--- src/rtl/hybridcache_pkg.sv ---
// Shared types and entry layout for the hybridcache queue arbiters.
package hybridcache_pkg;

  // Arbiter control FSM encoding.
  typedef enum logic [1:0] {
    ST_IDLE  = 2'd0,
    ST_RUN   = 2'd1,
    ST_DRAIN = 2'd2
  } state_t;

  // A queue entry is {id, data}: payload in the low bits, requester id directly above it.
  localparam int ENTRY_DATA_LSB = 0;

  // Bit offset of the id field for a given payload width.
  function automatic int entry_id_lsb(input int databits);
    return databits;
  endfunction

endpackage

--- src/rtl/queue_arbiter_rr_pick.sv ---
// Rotate-priority encoder: picks the first set request after position 'last', wrapping at N.
module rr_pick #(
  parameter int N  = 4,
  parameter int LW = $clog2(N)
) (
  input  logic [N-1:0]  req,
  input  logic [LW-1:0] last,
  output logic          any,
  output logic [LW-1:0] idx
);

  logic [LW-1:0] cand;

  // Scan from the farthest candidate back to last+1 so the nearest set request wins.
  always_comb begin
    any  = |req;
    idx  = '0;
    cand = '0;
    for (int k = N; k >= 1; k--) begin
      cand = LW'((int'(last) + k) % N);
      if (req[cand]) begin
        idx = cand;
      end
    end
  end

endmodule

--- src/rtl/queue_arbiter.sv ---
// Shares one queue between NREQ requesters (round-robin push) and drains it through a
// one-entry output register, with an enable/drain FSM for quiescing before flush.
//
// Handshakes: the down side transfers an entry on every cycle where dn_valid && dn_ready
// are both high at the clock edge; dn_valid never drops and dn_id/dn_data never change
// while dn_valid && !dn_ready. On the request side req_ack is the one-cycle acceptance of
// req_data for the acked requester, coincident with queue_push.
module queue_arbiter
  import hybridcache_pkg::*;
#(
  parameter int NREQ     = 4,
  parameter int DATABITS = 8,
  parameter int IDBITS   = 2
) (
  input  logic                       clk,
  input  logic                       reset_n,
  input  logic                       ctrl_enable,
  output logic                       ctrl_busy,
  input  logic [NREQ-1:0]            req_valid,
  input  logic [NREQ*DATABITS-1:0]   req_data,
  output logic [NREQ-1:0]            req_ack,
  output logic [IDBITS+DATABITS-1:0] queue_in,
  output logic                       queue_push,
  input  logic                       queue_warning,
  input  logic [IDBITS+DATABITS-1:0] queue_out,
  input  logic                       queue_not_empty,
  output logic                       queue_pop,
  output logic                       dn_valid,
  output logic [IDBITS-1:0]          dn_id,
  output logic [DATABITS-1:0]        dn_data,
  input  logic                       dn_ready
);

  localparam int ID_LSB = entry_id_lsb(DATABITS);

  state_t              state;
  state_t              state_nxt;
  logic [IDBITS-1:0]   rr_last;
  logic                pick_any;
  logic [IDBITS-1:0]   winner;
  logic                grant_ok;
  logic                load;

  rr_pick #(
    .N  (NREQ),
    .LW (IDBITS)
  ) u_rr_pick (
    .req  (req_valid),
    .last (rr_last),
    .any  (pick_any),
    .idx  (winner)
  );

  assign ctrl_busy = (state != ST_IDLE);
  assign grant_ok  = (state == ST_RUN) && !queue_warning && pick_any;
  assign load      = queue_not_empty && (!dn_valid || dn_ready) && (state != ST_IDLE);
  assign queue_pop = load;

  // Push side: steer the winning requester's payload into the queue and ack it.
  always_comb begin
    req_ack    = '0;
    queue_push = grant_ok;
    queue_in   = '0;
    queue_in[ENTRY_DATA_LSB +: DATABITS] = req_data[int'(winner)*DATABITS +: DATABITS];
    queue_in[ID_LSB +: IDBITS]           = winner;
    if (grant_ok) begin
      req_ack[winner] = 1'b1;
    end
  end

  // FSM next state: drain finishes only once both the queue and the output register are empty.
  always_comb begin
    state_nxt = state;
    case (state)
      ST_IDLE:  if (ctrl_enable) state_nxt = ST_RUN;
      ST_RUN:   if (!ctrl_enable) state_nxt = ST_DRAIN;
      ST_DRAIN: begin
        if (ctrl_enable) begin
          state_nxt = ST_RUN;
        end else if (!queue_not_empty && !dn_valid) begin
          state_nxt = ST_IDLE;
        end
      end
      default:  state_nxt = ST_IDLE;
    endcase
  end

  // FSM state register.
  always_ff @(posedge clk or negedge reset_n) begin
    if (!reset_n) begin
      state <= ST_IDLE;
    end else begin
      state <= state_nxt;
    end
  end

  // Round-robin pointer remembers the last requester that was granted.
  always_ff @(posedge clk or negedge reset_n) begin
    if (!reset_n) begin
      rr_last <= IDBITS'(NREQ - 1);
    end else if (grant_ok) begin
      rr_last <= winner;
    end
  end

  // Output register: refill from the queue head whenever it is empty or being consumed.
  always_ff @(posedge clk or negedge reset_n) begin
    if (!reset_n) begin
      dn_valid <= 1'b0;
      dn_id    <= '0;
      dn_data  <= '0;
    end else if (load) begin
      dn_valid <= 1'b1;
      dn_id    <= queue_out[ID_LSB +: IDBITS];
      dn_data  <= queue_out[ENTRY_DATA_LSB +: DATABITS];
    end else if (dn_ready) begin
      dn_valid <= 1'b0;
    end
  end

endmodule

--- config.mk ---
export PLATFORM = ihp-sg13g2
export DESIGN_NAME = queue_arbiter
export DESIGN_NICKNAME = d
export VERILOG_FILES = /design/src/rtl/hybridcache_pkg.sv /design/src/rtl/queue_arbiter_rr_pick.sv /design/src/rtl/queue_arbiter.sv
export SDC_FILE = /design/constraint.sdc
export NUM_CORES = 1
export LEC_CHECK = 0
export BUFFER_PORTS_ARGS = -buffer_cell sg13g2_buf_2
export CORE_MARGIN = 22
export CORE_UTILIZATION = 40
export DETAILED_ROUTE_END_ITERATION = 16
export PLACE_DENSITY = 0.79
export SYNTH_ARGS = -nofsm -noshare
export SYNTH_HDL_FRONTEND = slang
export SYNTH_SLANG_ARGS = --single-unit
--- constraint.sdc ---
create_clock -name clk -period 1.1 [get_ports clk]
set_input_delay 0.22 -clock clk [delete_from_list [all_inputs] [get_ports clk]]
set_output_delay 0.22 -clock clk [all_outputs]
set_load 0.005 [all_outputs]
--- ihp-sg13g2_excerpts/config.mk ---
# From ihp-sg13g2/config.mk (excerpt)
# The design's config.mk overrides what is set with ?=.
export DONT_USE_CELLS += \
sg13g2_lgcp_1 \
sg13g2_sighold \
sg13g2_slgcp_1 \
sg13g2_dfrbp_2
export MIN_ROUTING_LAYER    ?= Metal2
export MAX_ROUTING_LAYER    ?= Metal5
--- ihp-sg13g2_excerpts/tech.lef ---
# From ihp-sg13g2/lef/sg13g2_tech.lef (excerpt)
LAYER Metal1
  TYPE ROUTING ;
  DIRECTION HORIZONTAL ;
  PITCH 0.42 ;
  WIDTH 0.16 ;
END Metal1
LAYER Metal2
  TYPE ROUTING ;
  DIRECTION VERTICAL ;
  PITCH 0.48 ;
  WIDTH 0.20 ;
END Metal2
LAYER Metal3
  TYPE ROUTING ;
  DIRECTION HORIZONTAL ;
  PITCH 0.42 ;
  WIDTH 0.20 ;
END Metal3
LAYER Metal4
  TYPE ROUTING ;
  DIRECTION VERTICAL ;
  PITCH 0.48 ;
  WIDTH 0.20 ;
END Metal4
LAYER Metal5
  TYPE ROUTING ;
  DIRECTION HORIZONTAL ;
  PITCH 0.42 ;
  WIDTH 0.20 ;
END Metal5
# From ihp-sg13g2/lef/sg13g2_stdcell.lef (excerpt)
SITE CoreSite
  CLASS CORE ;
  SIZE 0.48 BY 3.78 ;
END CoreSite
--- ihp-sg13g2_excerpts/setRC.tcl ---
# From ihp-sg13g2/setRC.tcl (excerpt)
# kohm/um and pF/um, for estimates until the routed wires are extracted.
set_layer_rc -layer Metal2 -resistance 2.53519E-03 -capacitance 1.69121E-04
set_layer_rc -layer Metal3 -resistance 1.54329E-03 -capacitance 1.82832E-04
set_layer_rc -layer Metal4 -resistance 6.31424E-04 -capacitance 1.66454E-04
set_layer_rc -layer Metal5 -resistance 6.84051E-04 -capacitance 8.57431E-05
set_wire_rc -signal -resistance 2.07259E-03 -capacitance 1.73072E-04
set_wire_rc -clock -resistance 2.48603E-03 -capacitance 1.44812E-04
--- ihp-sg13g2_excerpts/cells.lib ---
/* Parts of the Liberty data used for synthesis and timing (excerpt, values as in the source).
   Cells: for some kinds of gate, the type with the most total area after synthesis of the first
   run. It also covers part of the worst setup path after layout of the first run. Delay tables are
   given for some arcs of that path. Where several tables fit an arc's edges, the slowest sets its
   delay; tables that set no delay on this path are left out. Further tables are examples, with
   their first few index points only. Other cells, attributes and tables are omitted. */
/* ihp-sg13g2/lib/sg13g2_stdcell_typ_1p20V_25C.lib */
library (sg13g2_stdcell_typ_1p20V_25C) {
  delay_model : table_lookup;
  capacitive_load_unit (1,pf);
  leakage_power_unit : "1pW";
  time_unit : "1ns";
  voltage_unit : "1V";
  nom_temperature : 25;
  nom_voltage : 1.2;
  operating_conditions (sg13g2_stdcell_typ_1p20V_25C) {
    process : 1;
    temperature : 25;
    voltage : 1.2;
  }
  lu_table_template (TIMING_DELAY_7x7ds1) {
    variable_1 : input_net_transition;
    variable_2 : total_output_net_capacitance;
  }
  power_lut_template (passive_POWER_7x1ds1) {
    variable_1 : input_transition_time;
  }
  cell (sg13g2_a21oi_1) {
    area : 9.072;
    cell_leakage_power : 114.477;
    pin (Y) {
      direction : "output";
      function : "!((A1*A2)+B1)";
    }
    pin (A1) {
      direction : "input";
      capacitance : 0.00301392;
      rise_capacitance : 0.00298592;
      fall_capacitance : 0.00304192;
    }
    pin (A2) {
      direction : "input";
      capacitance : 0.00304949;
      rise_capacitance : 0.00309582;
      fall_capacitance : 0.00300316;
    }
    pin (B1) {
      direction : "input";
      capacitance : 0.00287829;
      rise_capacitance : 0.0029488;
      fall_capacitance : 0.00280779;
    }
  }
  cell (sg13g2_a221oi_1) {
    area : 14.5152;
    pin (Y) {
      direction : "output";
      function : "!((A1*A2)+(B1*B2)+C1)";
      timing () {
        related_pin : "A2";
        timing_sense : negative_unate;
        timing_type : combinational;
        when : "(A1 * !B1 * !B2 * !C1)";
        cell_fall (TIMING_DELAY_7x7ds1) {
          index_1 ("0.0186, 0.0966, 0.174, 0.3294, 0.6408, 1.263, 2.5074");
          index_2 ("0.001, 0.0234, 0.039, 0.0648, 0.108, 0.18, 0.3");
          values ( \
            "0.0552026, 0.155315, 0.220844, 0.327872, 0.505909, 0.801355, 1.29329", \
            "0.0883934, 0.192661, 0.25844, 0.365528, 0.543579, 0.839288, 1.33081", \
            "0.112074, 0.226075, 0.293782, 0.401708, 0.579876, 0.87565, 1.36818", \
            "0.147756, 0.282244, 0.356759, 0.470356, 0.651347, 0.947513, 1.43954", \
            "0.198737, 0.371859, 0.460826, 0.589753, 0.785599, 1.09101, 1.58485", \
            "0.266986, 0.505638, 0.619567, 0.780686, 1.01003, 1.34929, 1.86871", \
            "0.356952, 0.690319, 0.850505, 1.06355, 1.35743, 1.76887, 2.35952" \
          );
        }
      }
    }
    pin (A1) {
      direction : "input";
      capacitance : 0.00296655;
      rise_capacitance : 0.00294125;
      fall_capacitance : 0.00299185;
    }
    pin (A2) {
      direction : "input";
      capacitance : 0.00300247;
      rise_capacitance : 0.00305076;
      fall_capacitance : 0.00295419;
    }
    pin (B1) {
      direction : "input";
      capacitance : 0.00292453;
      rise_capacitance : 0.00291621;
      fall_capacitance : 0.00293285;
    }
    pin (B2) {
      direction : "input";
      capacitance : 0.00302059;
      rise_capacitance : 0.00308525;
      fall_capacitance : 0.00295594;
    }
    pin (C1) {
      direction : "input";
      capacitance : 0.0028559;
      rise_capacitance : 0.00293337;
      fall_capacitance : 0.00277843;
    }
  }
  cell (sg13g2_dfrbpq_1) {
    area : 48.9888;
    cell_leakage_power : 510.516;
    pin (Q) {
      direction : "output";
      function : "IQ";
    }
    pin (CLK) {
      direction : "input";
      capacitance : 0.00276968;
      rise_capacitance : 0.00296935;
      fall_capacitance : 0.00253673;
      internal_power () {
        rise_power (passive_POWER_7x1ds1) {
          index_1 ("0.0186, 0.0966, 0.174");
          values ( \
            "0.0110468, 0.0106605, 0.0106869" \
          );
        }
      }
    }
    pin (D) {
      direction : "input";
      capacitance : 0.00141962;
      rise_capacitance : 0.00140953;
      fall_capacitance : 0.00142972;
    }
    pin (RESET_B) {
      direction : "input";
      capacitance : 0.00508666;
      rise_capacitance : 0.00509659;
      fall_capacitance : 0.00507838;
    }
    ff (IQ,IQN) {
      clear : "RESET_B'";
      clocked_on : "CLK";
      next_state : "D";
    }
  }
  cell (sg13g2_mux4_1) {
    area : 38.1024;
    cell_leakage_power : 464.975;
    pin (X) {
      direction : "output";
      function : "(A0*(!S0*!S1))+(A1*(S0*!S1))+(A2*(!S0*S1))+(A3*(S0*S1))";
    }
    pin (A0) {
      direction : "input";
      capacitance : 0.0027824;
      rise_capacitance : 0.00282588;
      fall_capacitance : 0.00273892;
    }
    pin (A1) {
      direction : "input";
      capacitance : 0.00275974;
      rise_capacitance : 0.00280055;
      fall_capacitance : 0.00271894;
    }
    pin (A2) {
      direction : "input";
      capacitance : 0.00278105;
      rise_capacitance : 0.0028228;
      fall_capacitance : 0.0027393;
    }
    pin (A3) {
      direction : "input";
      capacitance : 0.00284281;
      rise_capacitance : 0.00288339;
      fall_capacitance : 0.00280222;
    }
    pin (S0) {
      direction : "input";
      capacitance : 0.00824878;
      rise_capacitance : 0.00983066;
      fall_capacitance : 0.0066669;
    }
    pin (S1) {
      direction : "input";
      capacitance : 0.00501805;
      rise_capacitance : 0.0050733;
      fall_capacitance : 0.0049628;
    }
  }
  cell (sg13g2_nand2b_2) {
    area : 14.5152;
    pin (Y) {
      direction : "output";
      function : "!(!A_N*B)";
      timing () {
        related_pin : "A_N";
        timing_sense : positive_unate;
        timing_type : combinational;
        cell_fall (TIMING_DELAY_7x7ds1) {
          index_1 ("0.0186, 0.0966, 0.174, 0.3294, 0.6408, 1.263, 2.5074");
          index_2 ("0.001, 0.0468, 0.078, 0.1296, 0.216, 0.36, 0.6");
          values ( \
            "0.0842136, 0.188233, 0.254974, 0.364938, 0.548765, 0.855287, 1.36588", \
            "0.122387, 0.226631, 0.293458, 0.40356, 0.587554, 0.894106, 1.40512", \
            "0.148539, 0.254066, 0.320917, 0.431082, 0.615266, 0.92166, 1.43262", \
            "0.18721, 0.295218, 0.362141, 0.472347, 0.656424, 0.963047, 1.47398", \
            "0.240283, 0.354225, 0.421262, 0.53126, 0.715459, 1.02227, 1.53309", \
            "0.305728, 0.43165, 0.497936, 0.608675, 0.79228, 1.09934, 1.60973", \
            "0.386684, 0.53154, 0.601177, 0.71073, 0.894434, 1.20021, 1.71059" \
          );
        }
      }
    }
    pin (A_N) {
      direction : "input";
      capacitance : 0.00219968;
      rise_capacitance : 0.00223209;
      fall_capacitance : 0.00216728;
    }
    pin (B) {
      direction : "input";
      capacitance : 0.00561566;
      rise_capacitance : 0.00570838;
      fall_capacitance : 0.00552294;
    }
  }
}
== The excerpt's cells in the synthesized netlist of the first run ==
{| class="wikitable"
|+ Instances and area
! cell type !! number !! total area (um^2)
|-
| dfrbpq_1 || 15 || 734.8
|-
| mux4_1 || 8 || 304.8
|-
| a21oi_1 || 5 || 45.4
|-
| a221oi_1 || 1 || 14.5
|-
| other types (17) || 44 || 528.0
|-
| all cells || 73 || 1,627.5
|}

== Cell delays on the worst setup path of the routed design of the first run ==
Loads are pin plus wire capacitance. Wire resistance can move a delay away from a plain table lookup.

* Kind: reg-to-output
* Launch clock arrival: 0.1721 ns

{| class="wikitable"
|+ Arc by arc
! cell type !! arc !! edge in and out !! input wire delay (ns) !! input slew (ns) !! fanout !! output load (pF) !! cell delay (ns) !! output arrival (ns)
|-
| dfrbpq_2 || CLK -> Q || rise -> rise || 0.0000 || 0.0458 || 4 || 0.0162 || 0.2043 || 0.3764
|-
| and2_1 || A -> X || rise -> rise || 0.0002 || 0.0459 || 2 || 0.0080 || 0.0992 || 0.4758
|-
| a221oi_1 || A2 -> Y || rise -> fall || 0.0001 || 0.0449 || 1 || 0.0034 || 0.0771 || 0.5530
|-
| buf_2 || A -> X || fall -> fall || 0.0000 || 0.0727 || 4 || 0.0337 || 0.1304 || 0.6834
|-
| buf_1 || A -> X || fall -> fall || 0.0005 || 0.0644 || 2 || 0.0076 || 0.0885 || 0.7723
|-
| nand2b_2 || A_N -> Y || fall -> fall || 0.0001 || 0.0338 || 2 || 0.0147 || 0.1227 || 0.8950
|-
| nor2_1 || B -> Y || fall -> rise || 0.0001 || 0.0824 || 1 || 0.0082 || 0.1002 || 0.9954
|-
| buf_2 || A -> X || rise -> rise || 0.0001 || 0.0922 || 1 || 0.0110 || 0.1068 || 1.1023
|}

* Arrival time: 1.1025 ns
* Data required time: 0.8800 ns
* Path slack: -0.2225 ns

==> impl_metrics.csv, run 1 <==
group,metric,value,unit
grt,grt-ovfl-total,0,
finish,antenna_cells,0,
worst_setup_path,crit_path_frequent_cell,"buf_2",
clocking,path_clk_slew,50,ps
power_and_ir_drop,leakage,100,nW
route,vias,924,
grt,grt_pass1_vias,1030,
timing,fmax,756,MHz
route,firstDrtPassIters,4,
worst_setup_path,path_cells,"and2_1 > a221oi_1 > buf_2 > buf_1 > nand2b_2 > nor2_1 > buf_2",
worst_setup_path,worstSetupPathType,"flip-flop to output pin",
finish,instances_no_fill,174,
clocking,root_buffer,"buf_2",
floorplanning,taps,0,
route,routed_wl,5290,microns
timing,rsz0062_at_grt,"yes",
route,remaining_drc_errors,0,
run_status,status,"finished with violations",
placement,place_congestion,0.637,
worst_setup_path,crit_arrival,1100,ps
placement,placed_cell_area,2440,sq um
timing,drv_fanout,0,
worst_setup_path,crit_buf_inv,3,
power_and_ir_drop,max-vdd-ir-drop,7.06,mV
worst_setup_path,critical_path.max_fanout,4,
power_and_ir_drop,power.density,812,nW/um^2
timing,final-setup-viol-count,14,
timing,hold_viol,0,
timing,finClkSkew,2.06,ps
synthesis,netlist.area_leader.share,0.452,
clocking,clock-sinks,15,
worst_setup_path,end_kind,"output pin",
clocking,cts_hold_buf,0,
placement,place_inst,164,
clocking,htreeDepth,2,
grt,grt_max_degree,9,
finish,area_growth,59.6,%
clocking,tritoncts,"done",
timing,finalMaxSlewViolations,0,
route,post_drt_wl_per_cell,30.4,microns
timing,setup_ws,-223,ps
worst_setup_path,r2r_cells,6,
finish,layout-drive-gt1-share,0.575,
route,ant_nets,0,
worst_setup_path,crit-reg2reg-launch,"state[0]$_DFFE_PN0P_",
floorplanning,initial_utilization,0.425,
synthesis,synthTopCellsByArea,"dfrbpq_1, mux4_1, mux2_1",
worst_setup_path,reg2reg_to,"dn_data[3]$_DFFE_PN0P_",
synthesis,syn_inst,73,
clocking,numCtsBuffers,5,
finish,nNetsFinal,227,
worst_setup_path,worstSetupEndpoint,"req_ack[1]",
floorplanning,io_pins,80,
synthesis,yosys.area.top_type,"dfrbpq_1",
hold_path,worstHoldPathType,"input port to flip-flop",
grt,grt_pass1_wl,7290,microns
worst_setup_path,cpMaxStageDelayCell,"dfrbpq_2",
route,drtIter0Drc,36,
synthesis,syn-num-nets,125,
placement,dp_slack,-149,ps
timing,max_slew_margin,0.919,
timing,final.period_utilization,1.20,
clocking,cts_buffer_depth,2,
synthesis,syn_area,1630,sq um
worst_setup_path,startpoint_type,"flip-flop",
synthesis,synth.avg_cell_area,22.3,sq um
worst_setup_path,worstSetupPathDepth,7,
worst_setup_path,critPathLaunch,"rr_last[0]$_DFFE_PN1P_",
worst_setup_path,cp.required,880,ps
job,maxCapViolations,0,
worst_setup_path,rrSetupSlack,100,ps
placement,hpwl,4430,microns
worst_setup_path,crit_family,"buffers and inverters",
synthesis,yosys_warnings,1,
synthesis,yosysMostFrequentCell,"dfrbpq_1",
synthesis,ys_seq_area_frac,0.452,
finish,design_area,2600,sq um
placement,numPortBuffers,79,
synthesis,ys_dominant_reg_cell,"dfrbpq_1",
route,vias_per_cell,5.31,
clocking,clk_latency,170,ps
timing,period_minus_slack,1320,ps
grt,antenna_found_initial,0,
worst_setup_path,worst_path_largest_cell_delay,200,ps
floorplanning,die_h,108,microns
synthesis,ys_types,21,
grt,grt_util_all_layers,0.0619,
run_status,violations,"setup timing",
floorplanning,fp.dieArea,11600,sq um
floorplanning,core,3830,sq um
synthesis,ys_top_cells_by_count,"dfrbpq_1, mux2_1, mux4_1",
floorplanning,die_w,108,microns
synthesis,yosys_register_bits,15,
timing,tightest_slew,204,ps
floorplanning,row_count,16,
## metal layers
metal   global-route usage  wire [microns]
Metal2               0.143            2550
Metal3               0.109            2700
Metal4                   0              47
Metal5                   0               0
## worst reg2reg max path, stage by stage, from the launching register on
cell,delay (ps)
dfrbpq_2,200
or2_1,100
nand2_2,70
a21oi_2,70
buf_4,110
buf_1,150
mux2_1,190
## stage by stage
stage | hold slack (ps) | utilization | power, mW | TNS (ps)
4_1_cts | 157 | 0.665 | 2.06 | -2610
6_report | 160 | 0.678 | 2.11 | -2580
2_1_floorplan | 268 | - | 1.42 | 0
5_1_grt | 144 | 0.678 | 2.20 | -3770
3_3_place_gp | 279 | 0.637 | 1.78 | -1380
3_5_place_dp | 292 | 0.637 | 1.81 | -1570
## flip-flops by register name, indices dropped and copies added (netlist names)
register and cells:
dn_data 8, dn_id 2, rr_last 2, state 2, dn_valid 1
## logic make-up after synthesis
kind of cell	after synthesis	share of synthesized area
and+or+nand+nor	20	0.116
buffers and inverters	8	0.0557
muxes	19	0.310
AOI/OAI and AO/OA	11	0.0669
DFF	15	0.452
## timing repair
item / CTS / global route
setup buffers: 4 / 2
endpoints found under the setup margin: 15 / 20
pin swaps: 2 / 1
gates resized for setup: 5 / 8
## cell usage in the layout, fill, tap and decap left out
cell type,instances
a21o_1,1
a21oi_1,4
a21oi_2,1
a221oi_1,1
and2_1,1
and3_1,3
buf_1,14
buf_2,84
buf_4,1
buf_8,5
dfrbpq_1,11
dfrbpq_2,4
inv_1,4
inv_8,1
mux2_1,11
mux4_1,8
nand2_1,1
nand2_2,1
nand2b_1,2
nand2b_2,1
nor2_1,4
nor2_2,1
nor2b_1,2
nor3_2,1
nor4_1,1
o21ai_1,4
or2_1,2
## report_power, final
| part | total, mW | internal, mW | switching (mW) |
|---|---|---|---|
| sequential | 0.946 | 0.894 | 0.0517 |
| clock | 0.204 | 0.0923 | 0.112 |
| combinational | 0.961 | 0.621 | 0.340 |
## how the worst min path moves through the flow
stage,start,to,cells past startpoint
2_1_floorplan,state[1]$_DFFE_PN0P_,state[0]$_DFFE_PN0P_,1
3_3_place_gp,state[1]$_DFFE_PN0P_,state[0]$_DFFE_PN0P_,1
3_5_place_dp,state[1]$_DFFE_PN0P_,state[0]$_DFFE_PN0P_,1
4_1_cts,ctrl_enable,state[1]$_DFFE_PN0P_,2
5_1_grt,ctrl_enable,state[1]$_DFFE_PN0P_,2
6_report,ctrl_enable,state[1]$_DFFE_PN0P_,2
## cell type report
class / instances / area [sq um]
fill: 180 / 1230
timing repair buffer: 99 / 951
multi-input combinational: 50 / 820
sequential: 15 / 742
clock buffer: 5 / 45.4
inverter: 4 / 34.5
clock inverter: 1 / 5.44
(Power assumes the default switching activity.)
==> run 2: changes to the inputs <==
--- a/config.mk
+++ b/config.mk
@@ -6,10 +6,12 @@
 export NUM_CORES = 1
 export LEC_CHECK = 0
 export BUFFER_PORTS_ARGS = -buffer_cell sg13g2_buf_2
+export CELL_PAD_IN_SITES_DETAIL_PLACEMENT = 1
+export CELL_PAD_IN_SITES_GLOBAL_PLACEMENT = 1
 export CORE_MARGIN = 22
-export CORE_UTILIZATION = 40
+export CORE_UTILIZATION = 31
 export DETAILED_ROUTE_END_ITERATION = 16
-export PLACE_DENSITY = 0.79
+export PLACE_DENSITY_LB_ADDON = 0.1
 export SYNTH_ARGS = -nofsm -noshare
 export SYNTH_HDL_FRONTEND = slang
 export SYNTH_SLANG_ARGS = --single-unit
==> impl_metrics.csv, run 2 (same netlist as run 1, synthesis figures left out) <==
group,metric,value,unit
route,firstDrtPassIters,4,
timing,finalMaxSlewViolations,0,
worst_setup_path,crit_arrival,1120,ps
grt,grt_max_degree,9,
finish,antenna_cells,0,
floorplanning,die_w,116,microns
grt,grt_pass1_vias,1044,
grt,antenna_found_initial,0,
placement,numPortBuffers,79,
clocking,cts_buffer_depth,2,
timing,setup_ws,-244,ps
floorplanning,row_count,18,
job,maxCapViolations,0,
clocking,htreeDepth,2,
power_and_ir_drop,leakage,142,nW
placement,placed_cell_area,2430,sq um
worst_setup_path,cpMaxStageDelayCell,"mux4_1",
finish,area_growth,67.4,%
route,post_drt_wl_per_cell,31.3,microns
clocking,clock-sinks,15,
worst_setup_path,critical_path.max_fanout,5,
power_and_ir_drop,power.density,829,nW/um^2
timing,finClkSkew,1.39,ps
finish,largest-register,"dn_data",
placement,place_inst,161,
floorplanning,initial_utilization,0.332,
floorplanning,io_pins,80,
finish,largest_reg_flops,8,
worst_setup_path,startpoint_type,"flip-flop",
power_and_ir_drop,max-vdd-ir-drop,6.58,mV
clocking,path_clk_slew,30,ps
route,vias_per_cell,4.95,
finish,utilization,0.556,
timing,timing.hold.ws,156,ps
clocking,cts_hold_buf,0,
grt,grt_pass1_wl,8130,microns
timing,max_slew_margin,0.932,
timing,tightest_slew,171,ps
timing,period_minus_slack,1340,ps
worst_setup_path,cp.required,880,ps
timing,rsz0062_at_grt,"yes",
run_status,status,"finished with violations",
timing,tns,-2750,ps
timing,drv_fanout,0,
clocking,tritoncts,"done",
worst_setup_path,end_kind,"output pin",
finish,layout-drive-gt1-share,0.589,
timing,final.period_utilization,1.22,
route,vias,891,
finish,nNetsFinal,233,
route,remaining_drc_errors,0,
hold_path,worstHoldPathType,"input port to flip-flop",
clocking,clk_latency,180,ps
grt,grt_util_all_layers,0.0575,
worst_setup_path,worstSetupPathType,"flip-flop to output pin",
floorplanning,die_h,116,microns
placement,dp_slack,-169,ps
route,drtIter0Drc,37,
power_and_ir_drop,power,2.26,mW
route,ant_nets,0,
timing,final-setup-viol-count,14,
run_status,violations,"setup timing",
floorplanning,fp.dieArea,13600,sq um
route,routed_wl,5630,microns
finish,fillerInstances,337,
finish,final_common_cell,"buf_2",
finish,design_area,2730,sq um
worst_setup_path,path_cells,"and2_1 > o21ai_1 > and3_1 > buf_8 > mux4_1 > buf_2",
worst_setup_path,worst_path_largest_cell_delay,230,ps
finish,multiInputGateArea,829,sq um
clocking,root_buffer,"buf_4",
timing,fmax,744,MHz
grt,grt-ovfl-total,0,
finish,mostFrequentLayoutCells,"buf_2, buf_1, mux2_1, dfrbpq_1, mux4_1",
timing,hold_viol,0,
floorplanning,core,4900,sq um
finish,final-seq-area,742,sq um
finish,instances_no_fill,180,
placement,place_congestion,0.619,
floorplanning,taps,0,
clocking,numCtsBuffers,5,
placement,hpwl,4840,microns
[run 2: changes by cell type in the layout (fill, tap and decap cells not counted), moves of 2 or more]
cell / before / now
buf_4: 1 / 5
buf_1: 14 / 16
buf_2: 84 / 82
buf_8: 5 / 7
[run 2: critical path: cells and delay by family (launching register included)]
kind	cells	cell delay [ps]
DFF	1	190
muxes	1	230
and+or+nand+nor	2	240
AOI/OAI and AO/OA	1	90
buffers and inverters	2	200
[run 2: worst paths after layout]
path                                        start                      to  slack, ps  cells past startpoint
min reg2reg                  state[1]$_DFFE_PN0P_    state[0]$_DFFE_PN0P_        280                      1
min in group asynchronous                 reset_n  dn_data[4]$_DFFE_PN0P_        290                      1
max in group asynchronous                 reset_n    state[1]$_DFFE_PN0P_        610                      2
max reg2reg                  state[0]$_DFFE_PN0P_  dn_data[1]$_DFFE_PN0P_         90                      6
min                                   ctrl_enable    state[1]$_DFFE_PN0P_        160                      2
max                        rr_last[0]$_DFFE_PN1P_             queue_in[4]       -240                      6
[run 2: timing repair]
| action | CTS | global route |
|---|---|---|
| pin swaps | 4 | 3 |
| setup endpoints to repair | 16 | 16 |
| gates resized for setup | 7 | 14 |
| setup buffers | 8 | 5 |
| gates cloned | 0 | 0 |
[run 2: layer usage]
metal   track usage  up-vias  wire [microns]
Metal1            -      505               -
Metal2        0.129      386            2700
Metal3        0.103        0            2930
Metal4            0        0               0
Metal5            0        -               0
[run 2: layout make-up]
type / instances / share of cell area
Timing Repair Buffer: 105 / 0.376
Multi-Input combinational cell: 50 / 0.304
Sequential cell: 15 / 0.272
Clock buffer: 5 / 0.0266
Inverter: 4 / 0.0186
Clock inverter: 1 / 0.00200
[run 2: report_power, final]
part / total [mW] / internal (mW) / switching (mW)
logic: 1.01 / 0.662 / 0.352
registers: 0.948 / 0.896 / 0.0527
clock network: 0.298 / 0.169 / 0.129
